==> src/rtl/lane_rr_scheduler_pkg.sv <==
// Shared constants and types for the four-lane round-robin byte scheduler.
package lane_rr_scheduler_pkg;

    localparam int unsigned NumLanes = 4;
    localparam int unsigned LaneW    = 2;

    typedef logic [LaneW-1:0] lane_t;

    typedef enum logic {
        StIdle  = 1'b0,
        StGrant = 1'b1
    } state_e;

endpackage

==> src/rtl/lane_rr_scheduler_if.sv <==
// Lane-side and stream-side signals of the scheduler, with producer (master) and
// scheduler (slave) views.
interface lane_rr_scheduler_if #(
    parameter int unsigned WIDTH = 8
);
    logic [WIDTH-1:0]                        in0;
    logic [WIDTH-1:0]                        in1;
    logic [WIDTH-1:0]                        in2;
    logic [WIDTH-1:0]                        in3;
    logic [lane_rr_scheduler_pkg::NumLanes-1:0] valid;
    logic [lane_rr_scheduler_pkg::NumLanes-1:0] ready;
    logic [WIDTH-1:0]                        out;
    logic                                    validout;
    logic                                    out_ready;
    logic [lane_rr_scheduler_pkg::LaneW-1:0]    sel;
    logic [lane_rr_scheduler_pkg::NumLanes-1:0] err_ovf;

    modport master (
        output in0, in1, in2, in3, valid, out_ready,
        input  ready, out, validout, sel, err_ovf
    );

    modport slave (
        input  in0, in1, in2, in3, valid, out_ready,
        output ready, out, validout, sel, err_ovf
    );
endinterface

==> src/rtl/lane_fifo2.sv <==
// Two-entry FIFO used as the per-lane buffer; push when full and pop when empty are ignored.
module lane_fifo2 #(
    parameter int unsigned WIDTH = 8
) (
    input  logic             clk,
    input  logic             rst_n,
    input  logic             push,
    input  logic             pop,
    input  logic [WIDTH-1:0] din,
    output logic [WIDTH-1:0] dout,
    output logic             empty,
    output logic             full,
    output logic [1:0]       count
);
    logic [WIDTH-1:0] mem_q [2];
    logic             wr_q, rd_q;
    logic [1:0]       cnt_q;
    logic             push_ok, pop_ok;

    assign push_ok = push && !full;
    assign pop_ok  = pop && !empty;
    assign empty   = (cnt_q == 2'd0);
    assign full    = (cnt_q == 2'd2);
    assign count   = cnt_q;
    assign dout    = mem_q[rd_q];

    always_ff @(posedge clk or negedge rst_n) begin
        if (!rst_n) begin
            mem_q[0] <= '0;
            mem_q[1] <= '0;
            wr_q     <= 1'b0;
            rd_q     <= 1'b0;
            cnt_q    <= 2'd0;
        end else begin
            if (push_ok) begin
                mem_q[wr_q] <= din;
                wr_q        <= ~wr_q;
            end
            if (pop_ok) begin
                rd_q <= ~rd_q;
            end
            unique case ({push_ok, pop_ok})
                2'b10:   cnt_q <= cnt_q + 2'd1;
                2'b01:   cnt_q <= cnt_q - 2'd1;
                default: cnt_q <= cnt_q;
            endcase
        end
    end
endmodule

==> src/rtl/lane_rr_scheduler.sv <==
// Merges four byte lanes into one stream: round-robin grants with bursts of up to
// BURST_MAX bytes into a registered, back-pressurable output stage.
module lane_rr_scheduler
    import lane_rr_scheduler_pkg::*;
#(
    parameter int unsigned WIDTH     = 8,
    parameter int unsigned BURST_MAX = 4
) (
    input logic                clk,
    input logic                rst_n,
    lane_rr_scheduler_if.slave bus
);
    localparam int unsigned        BurstW    = $clog2(BURST_MAX + 1);
    localparam logic [BurstW-1:0]  BurstMaxW = BurstW'(BURST_MAX);

    logic [WIDTH-1:0]    lane_in   [NumLanes];
    logic [WIDTH-1:0]    lane_head [NumLanes];
    logic [1:0]          lane_cnt  [NumLanes];
    logic [NumLanes-1:0] empty, full, push, pop, ready;

    state_e              state_q;
    lane_t               cur_q, sel_q;
    logic [BurstW-1:0]   burst_q;
    logic [WIDTH-1:0]    out_q;
    logic                validout_q;
    logic [NumLanes-1:0] err_q;
    logic                rdy_en_q;

    lane_t               load_lane, cand;
    logic                have_lane, load_opp, load;

    assign lane_in[0] = bus.in0;
    assign lane_in[1] = bus.in1;
    assign lane_in[2] = bus.in2;
    assign lane_in[3] = bus.in3;

    for (genvar i = 0; i < NumLanes; i++) begin : g_lane
        // rdy_en_q holds ready low for the whole reset period and the first cycle after it.
        assign ready[i] = rdy_en_q && (lane_cnt[i] < 2'd2);
        assign push[i]  = bus.valid[i] && ready[i] && !full[i];
        assign pop[i]   = load && (load_lane == lane_t'(i));

        lane_fifo2 #(
            .WIDTH(WIDTH)
        ) u_fifo (
            .clk  (clk),
            .rst_n(rst_n),
            .push (push[i]),
            .pop  (pop[i]),
            .din  (lane_in[i]),
            .dout (lane_head[i]),
            .empty(empty[i]),
            .full (full[i]),
            .count(lane_cnt[i])
        );
    end

    always_comb begin
        load_lane = cur_q;
        have_lane = 1'b0;
        cand      = cur_q;
        if (state_q == StGrant && !empty[cur_q] && burst_q < BurstMaxW) begin
            have_lane = 1'b1;
        end else begin
            // Scan cur+1 .. cur+4; the final step wraps back onto cur itself.
            for (int k = 1; k <= NumLanes; k++) begin
                cand = cur_q + lane_t'(k);
                if (!have_lane && !empty[cand]) begin
                    load_lane = cand;
                    have_lane = 1'b1;
                end
            end
        end
    end

    assign load_opp = !validout_q || bus.out_ready;
    assign load     = load_opp && have_lane;

    always_ff @(posedge clk or negedge rst_n) begin
        if (!rst_n) begin
            state_q    <= StIdle;
            cur_q      <= lane_t'(NumLanes - 1);
            burst_q    <= '0;
            out_q      <= '0;
            sel_q      <= '0;
            validout_q <= 1'b0;
            err_q      <= '0;
            rdy_en_q   <= 1'b0;
        end else begin
            rdy_en_q <= 1'b1;
            err_q    <= err_q | (bus.valid & ~ready);
            if (load) begin
                out_q      <= lane_head[load_lane];
                sel_q      <= load_lane;
                validout_q <= 1'b1;
                state_q    <= StGrant;
                if (state_q == StGrant && load_lane == cur_q) begin
                    if (burst_q != BurstMaxW) burst_q <= burst_q + 1'b1;
                end else begin
                    cur_q   <= load_lane;
                    burst_q <= BurstW'(1);
                end
            end else if (load_opp) begin
                validout_q <= 1'b0;
                state_q    <= StIdle;
            end
        end
    end

    assign bus.ready    = ready;
    assign bus.out      = out_q;
    assign bus.sel      = sel_q;
    assign bus.validout = validout_q;
    assign bus.err_ovf  = err_q;
endmodule
==> src/flat_wrapper.sv <==
// flat-port wrapper written by rule: the top's interface ports become plain ports
module lane_rr_scheduler_flat import lane_rr_scheduler_pkg::*;
#(
    parameter int unsigned WIDTH     = 8,
    parameter int unsigned BURST_MAX = 4
)
  (clk, rst_n, bus_in0, bus_in1, bus_in2, bus_in3, bus_valid, bus_out_ready, bus_ready, bus_out, bus_validout, bus_sel, bus_err_ovf);
  lane_rr_scheduler_if #(.WIDTH(WIDTH)) bus_i ();
  input logic clk;
  input logic rst_n;
  input wire logic [$bits(bus_i.in0)-1:0] bus_in0;
  input wire logic [$bits(bus_i.in1)-1:0] bus_in1;
  input wire logic [$bits(bus_i.in2)-1:0] bus_in2;
  input wire logic [$bits(bus_i.in3)-1:0] bus_in3;
  input wire logic [$bits(bus_i.valid)-1:0] bus_valid;
  input wire logic [$bits(bus_i.out_ready)-1:0] bus_out_ready;
  output wire logic [$bits(bus_i.ready)-1:0] bus_ready;
  output wire logic [$bits(bus_i.out)-1:0] bus_out;
  output wire logic [$bits(bus_i.validout)-1:0] bus_validout;
  output wire logic [$bits(bus_i.sel)-1:0] bus_sel;
  output wire logic [$bits(bus_i.err_ovf)-1:0] bus_err_ovf;
  assign bus_i.in0 = bus_in0;
  assign bus_i.in1 = bus_in1;
  assign bus_i.in2 = bus_in2;
  assign bus_i.in3 = bus_in3;
  assign bus_i.valid = bus_valid;
  assign bus_i.out_ready = bus_out_ready;
  assign bus_ready = bus_i.ready;
  assign bus_out = bus_i.out;
  assign bus_validout = bus_i.validout;
  assign bus_sel = bus_i.sel;
  assign bus_err_ovf = bus_i.err_ovf;
  lane_rr_scheduler #(.WIDTH(WIDTH), .BURST_MAX(BURST_MAX)) u_core (.clk(clk), .rst_n(rst_n), .bus(bus_i));
endmodule
==> config.mk <==
export PLATFORM = asap7
export DESIGN_NAME = lane_rr_scheduler_flat
export DESIGN_NICKNAME = d
export VERILOG_FILES = /design/src/rtl/lane_rr_scheduler_pkg.sv /design/src/rtl/lane_rr_scheduler_if.sv /design/src/rtl/lane_fifo2.sv /design/src/rtl/lane_rr_scheduler.sv /design/src/flat_wrapper.sv
export SDC_FILE = /design/constraint.sdc
export NUM_CORES = 1
export LEC_CHECK = 0
export ABC_AREA = 1
export BUFFER_PORTS_ARGS = -buffer_cell BUFx2_ASAP7_75t_R
export CORE_MARGIN = 1
export CORE_UTILIZATION = 50
export CORNER = BC
export DETAILED_ROUTE_END_ITERATION = 10
export PLACE_DENSITY_LB_ADDON = 0.1
export SLEW_MARGIN = 20
export SYNTH_ARGS = -nofsm -noshare
export SYNTH_HDL_FRONTEND = slang
export SYNTH_HIERARCHICAL = 1
export SYNTH_MINIMUM_KEEP_SIZE = 0
export SYNTH_SLANG_ARGS = --single-unit
==> constraint.sdc <==
# times in ps, capacitances in fF
create_clock -name clk -period 535 [get_ports clk]
set_input_delay 26.75 -clock clk [delete_from_list [all_inputs] [get_ports clk]]
set_output_delay 26.75 -clock clk [all_outputs]
set_load 1 [all_outputs]
---- Yosys cells after proc, flatten, opt, wreduce, memory -nomap -nowiden ----
Index checks and enable logic that the tools add are counted.
storage, ports and cells
  bits in registers ....................... 101
  logic and storage cells ................. 219
  input bits .............................. 39
  output and inout bits ................... 19
operators by class
  magnitude comparators ................... 22
  bitwise logic cells ..................... 21
  add/subtract/negate cells ............... 12
  reductions and logical operators ........ 63
  multiplexer cells ....................... 56
  equal/unequal tests ..................... 18
operators with widths
  cell                                                                  number
  8-bit 2-to-1 mux                                                      18
  16-bit bitwise mux                                                    4
  1-bit logical AND                                                     35
  8-bit demux with 1-bit select                                         4
  2-bit == test, second input constant                                  10
  8-bit binary-select mux with 2-bit select                             1
  2-bit >= comparator, second input constant                            8
  1-bit NOT with 2-bit output                                           8
  2-bit case mux with 2 select lines                                    4
  1-bit zero test                                                       15
  1-bit 2-to-1 mux                                                      14
  2-bit by 3-bit < comparator with 1-bit output, second input constant  4
  2-bit by 1-bit adder with 2-bit output, second input constant         5
  2-bit by 1-bit == test with 1-bit output, second input constant       5
  2-bit zero test                                                       5
  2-bit 2-to-1 mux                                                      5
  2-bit nonzero test                                                    5
  1-bit NOT                                                             9
  1-bit binary-select mux with 2-bit select                             4
  2-bit by 1-bit < comparator with 1-bit output, second input constant  4
  2-bit < comparator, second input constant                             4
  2-bit by 1-bit subtractor with 2-bit output, second input constant    4
  3-bit 2-to-1 mux                                                      2
  2-bit adder, second input constant                                    2
  other kinds (12)                                                      13

---- Logic depth before layout (Yosys ltp) ----
Gate-level depths: netlist (run 1).
  depth in word-level cells ............... 24
  gate-level depth with buffers ........... 17
  depth with buffers taken out ............ 16

---- Modules after synthesis ----
Netlist (run 1), hierarchy kept.
by module, submodules not included
  module                                     instances  area each (µm²)  cells each  seq. area each (µm²)
  lane_fifo2 at u_core.g_lane[1].u_fifo ...  3          19.304           131         7.582
  lane_rr_scheduler                          1          30.297           268         7.961
  lane_fifo2 at u_core.g_lane[0].u_fifo      1          19.129           131         7.582

---- Worst setup path before layout (run 1) ----
Ideal clock, no wire load.
  path kind ............................... register to register
  from .................................... reg u_core.g_lane[0].u_fifo.cnt_q[0]
  to ...................................... reg u_core.g_lane[1].u_fifo.rd_q
  arrival ................................. 308.7 ps
  period minus slack after synthesis ...... 323.3 ps
  path buffers ............................ 1
  cell stages (with the launch flop) ...... 15
  data required time ...................... 520.3 ps
  slack ................................... 211.7 ps
  cells stage by stage .................... DFFASRHQNx1 -> AND2x2 -> NAND2x1 -> INVx1 -> OR3x1 -> AOI21x1 -> INVx4 -> NAND3x2 -> NAND2x2 -> BUFx6f -> NOR2x1 -> AND2x2 -> INVx1 -> AO21x1 -> XOR2x2
between the ends
  cells in the longest elaborated chain, start to end .. 20
  elaborated cells on any way between the ends .. 37
  those cells by class .................... eq/ne (1); mux (21); reduce/logical (15)
RTL lines
  element                                                                               RTL line                                          text
  from (decl)                                                                           lane_fifo2.sv:17                                  logic [1:0] cnt_q;
  from (signal assigned)                                                                lane_fifo2.sv:43                                  2'b10: cnt_q <= cnt_q + 2'd1;
  from (signal assigned)                                                                lane_fifo2.sv:44                                  2'b01: cnt_q <= cnt_q - 2'd1;
  from (signal assigned)                                                                lane_fifo2.sv:45                                  default: cnt_q <= cnt_q;
  2-bit zero test *                                                                     lane_fifo2.sv:22                                  assign empty = (cnt_q == 2'd0);
  net u_core.empty[0]                                                                   lane_rr_scheduler.sv:19                           logic [NumLanes-1:0] empty, full, push, pop, ready;
  1-bit binary-select mux with 2-bit select                                             lane_rr_scheduler.sv:68                           if (!have_lane && !empty[cand]) begin
  1-bit 2-to-1 mux (not written as such)                                                lane_rr_scheduler.sv:68
  1-bit 2-to-1 mux                                                                      lane_rr_scheduler.sv:68
  1-bit 2-to-1 mux                                                                      lane_rr_scheduler.sv:62                           if (state_q == StGrant && !empty[cur_q] && burst_q < BurstMaxW) begin
  1-bit zero test                                                                       lane_rr_scheduler.sv:68
  1-bit logical AND                                                                     lane_rr_scheduler.sv:68
  (+6 left out)                                                                         n/a
  1-bit zero test                                                                       lane_rr_scheduler.sv:68
  1-bit logical AND                                                                     lane_rr_scheduler.sv:68
  2-bit 2-to-1 mux / 1-bit 2-to-1 mux (equally long branches)                           lane_rr_scheduler.sv:68
  2-bit 2-to-1 mux / 1-bit 2-to-1 mux (equally long branches)                           lane_rr_scheduler.sv:62
  2-bit by 1-bit == test with 1-bit output / 1-bit logical AND (equally long branches)  lane_rr_scheduler.sv:41, lane_rr_scheduler.sv:77
  1-bit logical AND *                                                                   lane_rr_scheduler.sv:41                           assign pop[i] = load && (load_lane == lane_t'(i));
  net u_core.pop[1]                                                                     lane_rr_scheduler.sv:19
  1-bit logical AND *                                                                   lane_fifo2.sv:21                                  assign pop_ok = pop && !empty;
  to (signal assigned)                                                                  lane_fifo2.sv:40                                  rd_q <= ~rd_q;
  to (decl)                                                                             lane_fifo2.sv:16                                  logic wr_q, rd_q;
Mark *: on every way through the listed nets, which the timed path passes. The rest lies on a longest branch. The select of a mux whose other input is x is not followed.
A chain may end at the register's enable or synchronous reset.

---- Worst setup path after layout (run 1) ----
  from .................................... reg u_core.cur_q[0]
  to ...................................... reg u_core.g_lane[3].u_fifo.rd_q
between the ends
  cells in the longest elaborated chain, start to end .. 20
  elaborated cells on any way between the ends .. 39
  those cells by class .................... add/sub (3); eq/ne (1); mux (21); reduce/logical (14)
RTL lines
  element                                                      RTL line                                          text
  from (decl)                                                  lane_rr_scheduler.sv:22                           lane_t cur_q, sel_q;
  from (signal assigned)                                       lane_rr_scheduler.sv:82                           cur_q <= lane_t'(NumLanes - 1);
  from (signal assigned)                                       lane_rr_scheduler.sv:100                          cur_q <= load_lane;
  2-bit by 1-bit adder with 2-bit output                       lane_rr_scheduler.sv:67                           cand = cur_q + lane_t'(k);
  1-bit binary-select mux with 2-bit select                    lane_rr_scheduler.sv:68
  1-bit 2-to-1 mux (not written as such)                       lane_rr_scheduler.sv:68
  1-bit 2-to-1 mux                                             lane_rr_scheduler.sv:68
  1-bit 2-to-1 mux                                             lane_rr_scheduler.sv:62
  1-bit zero test                                              lane_rr_scheduler.sv:68
  1-bit logical AND                                            lane_rr_scheduler.sv:68
  1-bit 2-to-1 mux                                             lane_rr_scheduler.sv:68
  (+5 left out)                                                n/a
  1-bit zero test                                              lane_rr_scheduler.sv:68
  1-bit logical AND                                            lane_rr_scheduler.sv:68
  2-bit 2-to-1 mux / 1-bit 2-to-1 mux (equally long branches)  lane_rr_scheduler.sv:68
  2-bit 2-to-1 mux / 1-bit 2-to-1 mux (equally long branches)  lane_rr_scheduler.sv:62
  2-bit == test / 1-bit logical AND (equally long branches)    lane_rr_scheduler.sv:41, lane_rr_scheduler.sv:77
  1-bit logical AND *                                          lane_rr_scheduler.sv:41
  net u_core.pop[3]                                            lane_rr_scheduler.sv:19
  1-bit logical AND *                                          lane_fifo2.sv:21
  to (signal assigned)                                         lane_fifo2.sv:40
  to (decl)                                                    lane_fifo2.sv:16
Marks and branches as above.

==> results of run 1 <==
[metrics by stage]
stage | total power (uW) | cells
2_1_floorplan | 2060 | 889
3_3_place_gp | 2099 | 1006
3_5_place_dp | 2127 | 1010
4_1_cts | 2292 | 1070
5_1_grt | 2379 | 1072
6_report | 2281 | 1072
[flip-flops by register name, summed over array words and instances, names as in the netlist, 2 cells and up]
signal,cells
u_core/burst_q,3
u_core/bus.err_ovf,4
u_core/bus.out,8
u_core/bus.sel,2
u_core/cur_q,2
u_core/g_lane.u_fifo/count,8
u_core/g_lane.u_fifo/mem_q,64
u_core/g_lane.u_fifo/rd_q,4
u_core/g_lane.u_fifo/wr_q,4
[critical path: cells and delay by family, from the launching register on]
family	cells	cell delay, ps
AOI/OAI and AO/OA	3	94
xor gates and xnor gates	1	24
buffers and inverters	2	46
DFF	1	92
and+or+nand+nor	6	147
[worst max-delay path by stage]
stage                                      from  slack (ps)                      endpoint
2_1_floorplan  u_core/g_lane[0].u_fifo/count[0]         212  u_core/g_lane[1].u_fifo/rd_q
3_3_place_gp                    u_core/cur_q[0]         126  u_core/g_lane[1].u_fifo/rd_q
3_5_place_dp                    u_core/cur_q[0]         118  u_core/g_lane[1].u_fifo/rd_q
4_1_cts                         u_core/cur_q[0]         117  u_core/g_lane[1].u_fifo/rd_q
5_1_grt                         u_core/cur_q[0]         101  u_core/g_lane[3].u_fifo/rd_q
6_report                        u_core/cur_q[0]         114  u_core/g_lane[3].u_fifo/rd_q
[synth_stat cells, drive strengths merged]
master     instances  area [sq um]
AND2              16         1.400
AND3              10        0.8748
AO21              50         4.374
AOI21             45         5.249
AOI211             3        0.5249
BUF               47         5.555
DFFASRHQN        101         38.29
INV              142         6.721
NAND2            112         12.36
NAND3             72         11.68
NOR2              83         7.377
OA21               4        0.4082
OAI21             88         10.26
OAI22              1        0.1458
OR2                1       0.08748
OR3                1       0.08748
OR4                1        0.1021
TIEHI              5        0.2187
XNOR2              2        0.3208
XOR2               8         1.298
[cell families (layout without fill, tap and decap cells)]
kind of cell    Yosys count  in the layout  share of synthesized area
buf+inv                 189            266                     0.1144
xor+xnor                 10             10                    0.01508
compound gates          191            191                     0.1953
other cells               5            102                   0.002037
flops                   101            101                     0.3567
simple gates            296            296                     0.3165
[area by class of cell]
cell class / count / area (sq um)
clock buffer: 9 / 0.9185
clock inverter: 7 / 1.108
tap: 106 / 3.091
multi-input combinational: 497 / 56.56
sequential: 101 / 38.29
timing repair buffer: 108 / 8.296
inverter: 142 / 6.721
tie: 102 / 4.461
fill: 1147 / 89.20
[power groups by stage]
stage	clock [uW]	combinational, uW	sequential, uW
floorplan	0	1500	556
global placement	0	1420	679
detailed placement	0	1440	683
CTS	165	1450	673
global route	172	1520	684
finish	163	1450	671
[per-layer routing]
layer / share of wire / vias to the layer above / global-route usage
M5: 0.023 / 0 / 0.02002
M3: 0.53 / 212 / 0.1807
M2: 0.39 / 3769 / 0.1906
M6: 0 / 0 / 0
M7: 0 / - / 0
M4: 0.049 / 43 / 0.02032
M1: - / 2699 / -
==> flow_summary.ini, run 1 <==
[outcome]
status = finished, final reports clean

[floorplanning]
dieWidth_um = 16.65
initial_utilization = 0.5145
rows = 53
boundaryPins = 58
core_sq_um = 208.6
die_area_sq_um = 277.3
die_h_um = 16.65

[global_route]
overflow = 0
grt_pass1_vias = 6612
grt_pass1_wl_um = 3116
grt_use_total = 0.08474
grt_max_degree = 76

[worst_setup_path]
path_cells = INVx3 > NAND2x2 > AND2x2 > NAND2x1 > AOI21x1 > OAI21x1 > NAND2x2 > NOR2x1 > AND2x2 > INVx1 > AO21x1 > XOR2x2
ff2ff_path_depth = 12
worst-setup-path-type = register to register
start_kind = register
reg2reg_from = u_core/cur_q[0]
critPathMaxFanout = 14
critical_path.slowest_cell = DFFASRHQNx1
crit_path_max_incr_delay_ps = 92
cp.arrival_ps = 461
regToRegSetupSlack_ps = 114
cp.required_ps = 575
end_kind = register
r2r_end = u_core/g_lane[3].u_fifo/rd_q

[power]
swShare = 0.5390
p_leak_uw = 0.05774
cell_internal_pwr_uw = 1051
seq_power_share = 0.294
peakVddDrop_uv = 5882
p_comb_frac = 0.634
powerDensity_nw_per_um2 = 19090
p_clk_frac = 0.071
p_sw_uw = 1229

[yosys]
synthesis.area_sq_um = 107.3
syn_avg_cell_area_sq_um = 0.1355
synth_cell_types = 33
ys_warn_count = 37
ys_ff_latch = 101
yosysSeqAreaShare = 0.3567
synthCells = 792

[final_layout]
num_antenna_cells = 0
drive_above_1_share = 0.2246
final_common_cell = INVx1
final_cell_mix = INVx1 (126), BUFx2 (103), TIEHIx1 (102), DFFASRHQNx1 (101), OAI21x1 (88)
finish.net_count = 1000
syn2layout_area_growth_pct = 11.27
utilization = 0.5725
finish.instance_area_sq_um = 119.4

[timing]
tns_ps = 0
period_share = 0.7862
setup_viol = 0
setup_ws_ps = 114.4
maxSlewViolCount = 0
hold_viol_final = 0
fin_crit_ps = 420.6
skew_ps = 6.000
worst_pin_slew_ps = 173.9
max_slew_margin = 0.4565
fmax_ghz = 2.378
rsz0062_at_grt = no
whs_ps = 1.106

[routing]
antenna_violating_nets_post_route = 0
dr.pass1.iters = 4
vias = 6723
drtIter0Drc = 180
m2_length_um = 731
wirelength_um = 1853
m4WireLength_um = 90
post_drt_wl_per_cell_um = 1.729
route.m3.wl_um = 988
avgViaCountPerCell = 6.271
drc = 0

[worst_hold_path]
hold_depth = 4
min_to = u_core/g_lane[0].u_fifo/mem_q[2]
worstHoldStart = bus_in0[2]
min_path_type = input port to register

[placed_design]
portBuffers = 57
post-place-ws_ps = 118.4
placed_area_sq_um = 114.1
gp_congestion = 0.5660
dpl.hpwl_um = 1374

[clock_tree]
clk_pin_slew_ps = 29
cts_tree = built
htreeDepth = 3
insertion_delay_ps = 53
postCtsSetupRepairBufs = 0
clock_sinks = 101
cts_buffers = 9
cts_resized = 0
clk_path_buf_depth = 2
cts_hold_buf = 44
cts-root-buf = BUFx4

[run]
drv_cap = 0
Power figures use the tool's default switching activity.
==> run 2, diff against run 1 <==
--- a/config.mk
+++ b/config.mk
@@ -5,7 +5,7 @@
 export SDC_FILE = /design/constraint.sdc
 export NUM_CORES = 1
 export LEC_CHECK = 0
-export ABC_AREA = 1
+export ABC_AREA = 0
 export BUFFER_PORTS_ARGS = -buffer_cell BUFx2_ASAP7_75t_R
 export CORE_MARGIN = 1
 export CORE_UTILIZATION = 50
==> constraint.sdc (replaced) <==
# times in ps, capacitances in fF
create_clock -name clk -period 395 [get_ports clk]
set_input_delay 19.75 -clock clk [delete_from_list [all_inputs] [get_ports clk]]
set_output_delay 19.75 -clock clk [all_outputs]
set_load 1 [all_outputs]
==> run 2 against run 1 <==
Net effect: register-to-register slack lost 46 ps; largest power group unchanged; area after synthesis fell by 18%; sequential power grew 28%; clock-buffer cell count rose by 3; first-iteration DRC count decreased by 7.2%; highest routed layer unchanged.
==> flow_summary.ini, run 2 <==
[worst_setup_path]
path_cells = INVx1 > BUFx3 > AND4x1 > OR4x2 > NOR3x2 > XNOR2x2 > AND2x2 > INVx1 > AND3x1 > AO21x1 > AO21x1
critPathMaxFanout = 30
worst-setup-path-type = register to register
cp.required_ps = 431
crit_path_max_incr_delay_ps = 71
end_kind = register
start_kind = register
cp.arrival_ps = 363
critical_path.slowest_cell = DFFASRHQNx1

[final_layout]
final_common_cell = BUFx2
final_cell_mix = BUFx2 (136), TIEHIx1 (102), DFFASRHQNx1 (101), OA21x2 (95), INVx1 (71)
finish.net_count = 891
largest_reg_flops = 64
largest_register = u_core/g_lane.u_fifo/mem_q
syn2layout_area_growth_pct = 17.01
drive_above_1_share = 0.4119
finish.instance_area_sq_um = 102.6
num_antenna_cells = 0

[yosys]
ys_ff_latch = 101
ys.flop_type = DFFASRHQNx1
yosys.area_share.adder = 0
netlist.area_leader.share = 0.4365
ys_warn_count = 37
synthCells = 639
synth_cell_types = 35
yosysSeqAreaShare = 0.4365
synth_area_leaders = DFFASRHQNx1 (44%), OA21x2 (11%), NAND2x1 (6.7%), AND2x2 (4.7%), NOR2x1 (4.7%)
yosysTopAreaCell = DFFASRHQNx1
synth_comb_area_leader = simple AND/OR/NAND/NOR gates
synthesis.area_sq_um = 87.71
syn_avg_cell_area_sq_um = 0.1373
synthArstFlopShare = 1.000
synth-xor-area-share = 0.01828
yosys.cell_count.top_type = DFFASRHQNx1
synthSimpleGateAreaFrac = 0.2350
synth-compound-area-share = 0.2173
netlist_top_cells_count = DFFASRHQNx1 (101), OA21x2 (95), INVx1 (71)

[timing]
rsz0062_at_grt = no
skew_ps = 4.513
fin_crit_ps = 326.9
setup_viol = 0
max_slew_margin = 0.3647
whs_ps = 2.992
tns_ps = 0
worst_pin_slew_ps = 203.3
fmax_ghz = 3.059
period_share = 0.8276
maxSlewViolCount = 0
hold_viol_final = 0

[routing]
vias = 6106
drtIter0Drc = 167
wirelength_um = 1650
drc = 0
avgViaCountPerCell = 6.407
dr.pass1.iters = 4
post_drt_wl_per_cell_um = 1.731
antenna_violating_nets_post_route = 0

[global_route]
overflow = 0
grt_pass1_wl_um = 2729
grt_use_total = 0.09057
grt_pass1_vias = 5828
grt_max_degree = 75

[power]
powerDensity_nw_per_um2 = 25470
peakVddDrop_uv = 5595
p_leak_uw = 0.05337

[clock_tree]
cts-root-buf = BUFx4
cts_tree = built
clk_path_buf_depth = 2
clock_sinks = 101
insertion_delay_ps = 51
clk_pin_slew_ps = 21
cts_resized = 0
cts_buffers = 9
htreeDepth = 3

[floorplanning]
boundaryPins = 58
dieWidth_um = 15.24
core_sq_um = 170.8
die_h_um = 15.24
initial_utilization = 0.5137
die_area_sq_um = 232.4
rows = 48

[placed_design]
dpl.hpwl_um = 1175
gp_congestion = 0.5723
placed_area_sq_um = 95.15
portBuffers = 57

[worst_hold_path]
min_path_type = input port to asynchronous set/reset pin

[run]
drv_cap = 0

[outcome]
status = finished, final reports clean
## run 2: worst paths after layout
check                                      startpoint                          endpoint  slack (ps)  cells after the start
worst min register to register  u_core/bus.err_ovf[0]             u_core/bus.err_ovf[0]          37                      1
min in group clk                         bus_valid[1]             u_core/bus.err_ovf[1]           4                      5
max in group asynchronous                       rst_n             u_core/bus.err_ovf[2]         322                      4
worst max register to register        u_core/cur_q[0]  u_core/g_lane[1].u_fifo/count[1]          68                     11
worst max-delay path                  u_core/cur_q[0]  u_core/g_lane[1].u_fifo/count[1]          68                     11
worst min-delay path                            rst_n  u_core/g_lane[2].u_fifo/mem_q[9]           3                      4
## run 2: report_power, final
group          internal, uW  switching, uW  total (uW)
clock                  98.4            132         231
combinational           843            683        1530
sequential              652            206         858
## run 2: cell type report
class	instances	area [sq um]
tap	96	2.799
tie	102	4.461
multi-input combinational	419	41.28
fill	925	68.13
sequential	101	38.29
clock buffer	12	1.458
timing repair buffer	139	10.25
clock inverter	4	0.3353
inverter	80	3.762
## run 2: cell families (layout without fill, tap and decap cells)
group,count (synthesis),after routing
AOI/OAI and AO/OA,181,181
xor gates and xnor gates,10,10
buffers and inverters,114,235
DFF,101,101
other,5,102
and+or+nand+nor,228,228
## run 2: what timing repair did
action	in CTS	in global routing
endpoints found under the setup margin	0	0
setup buffers	0	0
endpoints found under the hold margin	96	0
hold buffers	78	0
## run 2: through the flow
| stage | cells | setup slack [ps] | util | power (uW) |
|---|---|---|---|---|
| 2_1_floorplan | 736 | 106.9 | - | 2277 |
| 3_3_place_gp | 859 | 75.39 | 0.5572 | 2354 |
| 3_5_place_dp | 859 | 70.55 | 0.5572 | 2374 |
| 4_1_cts | 953 | 66.47 | 0.6010 | 2620 |
| 5_1_grt | 953 | 57.17 | 0.6010 | 2714 |
| 6_report | 953 | 68.10 | 0.6010 | 2614 |
## run 2: layer usage
layer	GRT usage	wire, um	up-vias
M2	0.2098	647	3378
M3	0.1869	841	264
M1	-	-	2425
M4	0.02233	121	39
M7	0	0	-
M6	0	0	0
M5	0.02270	39	0
## run 2: worst max-delay path: cells and delay by family (launching register included)
| family | cells | cell delay, ps |
|---|---|---|
| and+or+nand+nor | 5 | 124 |
| DFF | 1 | 71 |
| buffers and inverters | 3 | 51 |
| xor gates and xnor gates | 1 | 37 |
| AOI/OAI and AO/OA | 2 | 26 |
==> run 3, diff against run 2 <==
==> constraint.sdc (replaced) <==
# times in ps, capacitances in fF
create_clock -name clk -period 305 [get_ports clk]
set_input_delay 15.25 -clock clk [delete_from_list [all_inputs] [get_ports clk]]
set_output_delay 15.25 -clock clk [all_outputs]
set_load 1 [all_outputs]
==> run 3 against run 2 <==
Net effect: sequential power up 26%; design area up 3.5%; clock-buffer cell count unchanged; clock power up 27%; total power up 33%; the run now ends with negative hold slack unresolved; setup slack worse by 53 ps; routed wire length up 2.3%; utilization up 2.1 points; register-to-register slack worse by 53 ps; sequential share of layout area down 1.3 points.
==> flow_summary.ini, run 3 (synthesis results as in run 2) <==
[final_layout]
final_cell_mix = BUFx2 (176), TIEHIx1 (102), DFFASRHQNx1 (101), OA21x2 (95), INVx1 (71)
largest_reg_flops = 64
regArea_sq_um = 38.29
final_common_cell = BUFx2
finish.net_count = 939
multi_input_area_sq_um = 41.28
n_fill_cell = 946
num_antenna_cells = 0
largest_register = u_core/g_lane.u_fifo/mem_q
drive_above_1_share = 0.4431
syn2layout_area_growth_pct = 21.09
finish.instance_area_sq_um = 106.2

[timing]
max_slew_margin = 0.5086
whs_ps = -0.1024
period_share = 0.9497
skew_ps = 3.955
maxSlewViolCount = 0
worst_pin_slew_ps = 157.2
setup_viol = 0
fmax_ghz = 3.452
setup_ws_ps = 15.35
hold_viol_final = 1
rsz0062_at_grt = no
fin_crit_ps = 289.7
tns_ps = 0

[global_route]
grt_max_degree = 44
grt_pass1_wl_um = 2777
overflow = 0
grt_pass1_vias = 6120
grt_use_total = 0.09208

[clock_tree]
cts_buffers = 9
cts_resized = 0
insertion_delay_ps = 51
clk_path_buf_depth = 2
htreeDepth = 3
cts_tree = built
clock_sinks = 101
clk_pin_slew_ps = 22
cts-root-buf = BUFx4

[routing]
wirelength_um = 1688
antenna_violating_nets_post_route = 0
dr.pass1.iters = 4
vias = 6411
drc = 0
post_drt_wl_per_cell_um = 1.686
avgViaCountPerCell = 6.405
drtIter0Drc = 196

[power]
p_leak_uw = 0.05562
total_power_uw = 3474
powerDensity_nw_per_um2 = 32710
peakVddDrop_uv = 8783

[worst_setup_path]
critical_path.slowest_cell = DFFASRHQNx1
ff2ff_path_depth = 11
regToRegSetupSlack_ps = 15
cp.required_ps = 342
start_kind = register
path_cells = AND2x2 > INVx1 > AO221x1 > AO221x1 > OA21x2 > NOR2x1 > AND2x2 > INVx1 > AND3x1 > AO21x1 > AO21x1
critPathMaxFanout = 9
cp.arrival_ps = 327
crit_path_max_incr_delay_ps = 54
worst-setup-path-type = register to register
end_kind = register

[worst_hold_path]
min_path_type = input port to asynchronous set/reset pin

[placed_design]
gp_congestion = 0.6133
post-place-ws_ps = 21.76
portBuffers = 57
dpl.hpwl_um = 1199
placed_area_sq_um = 95.85

[floorplanning]
initial_utilization = 0.5137
rows = 48
die_h_um = 15.24
boundaryPins = 58
core_sq_um = 170.8
die_area_sq_um = 232.4
dieWidth_um = 15.24

[run]
drv_cap = 0

[outcome]
failed_checks = negative hold slack
status = finished with violations
[run 3: what timing repair did]
action,CTS,global route
setup buffers,0,0
hold endpoints to repair,107,17
hold buffers,102,16
[run 3: critical path: cells and delay by family, from the launching register on]
| kind | cells | cell delay [ps] |
|---|---|---|
| compound gates | 5 | 102 |
| simple gates | 4 | 91 |
| flops | 1 | 54 |
| buf+inv | 2 | 27 |
[run 3: where the power goes]
part	switching (uW)	total, uW	internal, uW	leakage (uW)
clock	173	294	121	0.00139
combinational	938	2100	1160	0.0422
sequential	240	1080	844	0.0121
[run 3: final timing paths]
kind | to | start
max in group asynchronous | u_core/g_lane[3].u_fifo/mem_q[15] | rst_n
min in group clk | u_core/g_lane[0].u_fifo/mem_q[10] | bus_in0[2]
setup / recovery | u_core/g_lane[1].u_fifo/count[1] | u_core/g_lane[3].u_fifo/count[1]
hold / removal | u_core/g_lane[2].u_fifo/mem_q[0] | rst_n
hold reg to reg | u_core/bus.err_ovf[0] | u_core/bus.err_ovf[0]
setup reg to reg | u_core/g_lane[1].u_fifo/count[1] | u_core/g_lane[3].u_fifo/count[1]
[run 3: area by class of cell]
class                   instances  share of cell area
well taps                      96             0.02636
flip-flops and latches        101              0.3605
clock inverters                 4            0.003432
multi-input cells             419              0.3886
inverters                      80             0.03542
repair buffers                187              0.1305
tie cells                     102             0.04200
clock buffers                  12             0.01318
[run 3: per-stage QoR]
step	cells	util
finish	1001	0.6220
global placement	867	0.5613
global route	1001	0.6220
floorplan	736	-
CTS	985	0.6152
detailed placement	867	0.5613
[run 3: layer usage]
layer	share of wire	global-route usage	vias to the layer above	wire [um]
M5	0.024	0.02324	0	41
M2	0.38	0.2069	3552	644
M1	-	-	2522	-
M6	0	0	0	0
M7	0	0	-	0
M3	0.51	0.1950	290	865
M4	0.081	0.02319	47	137
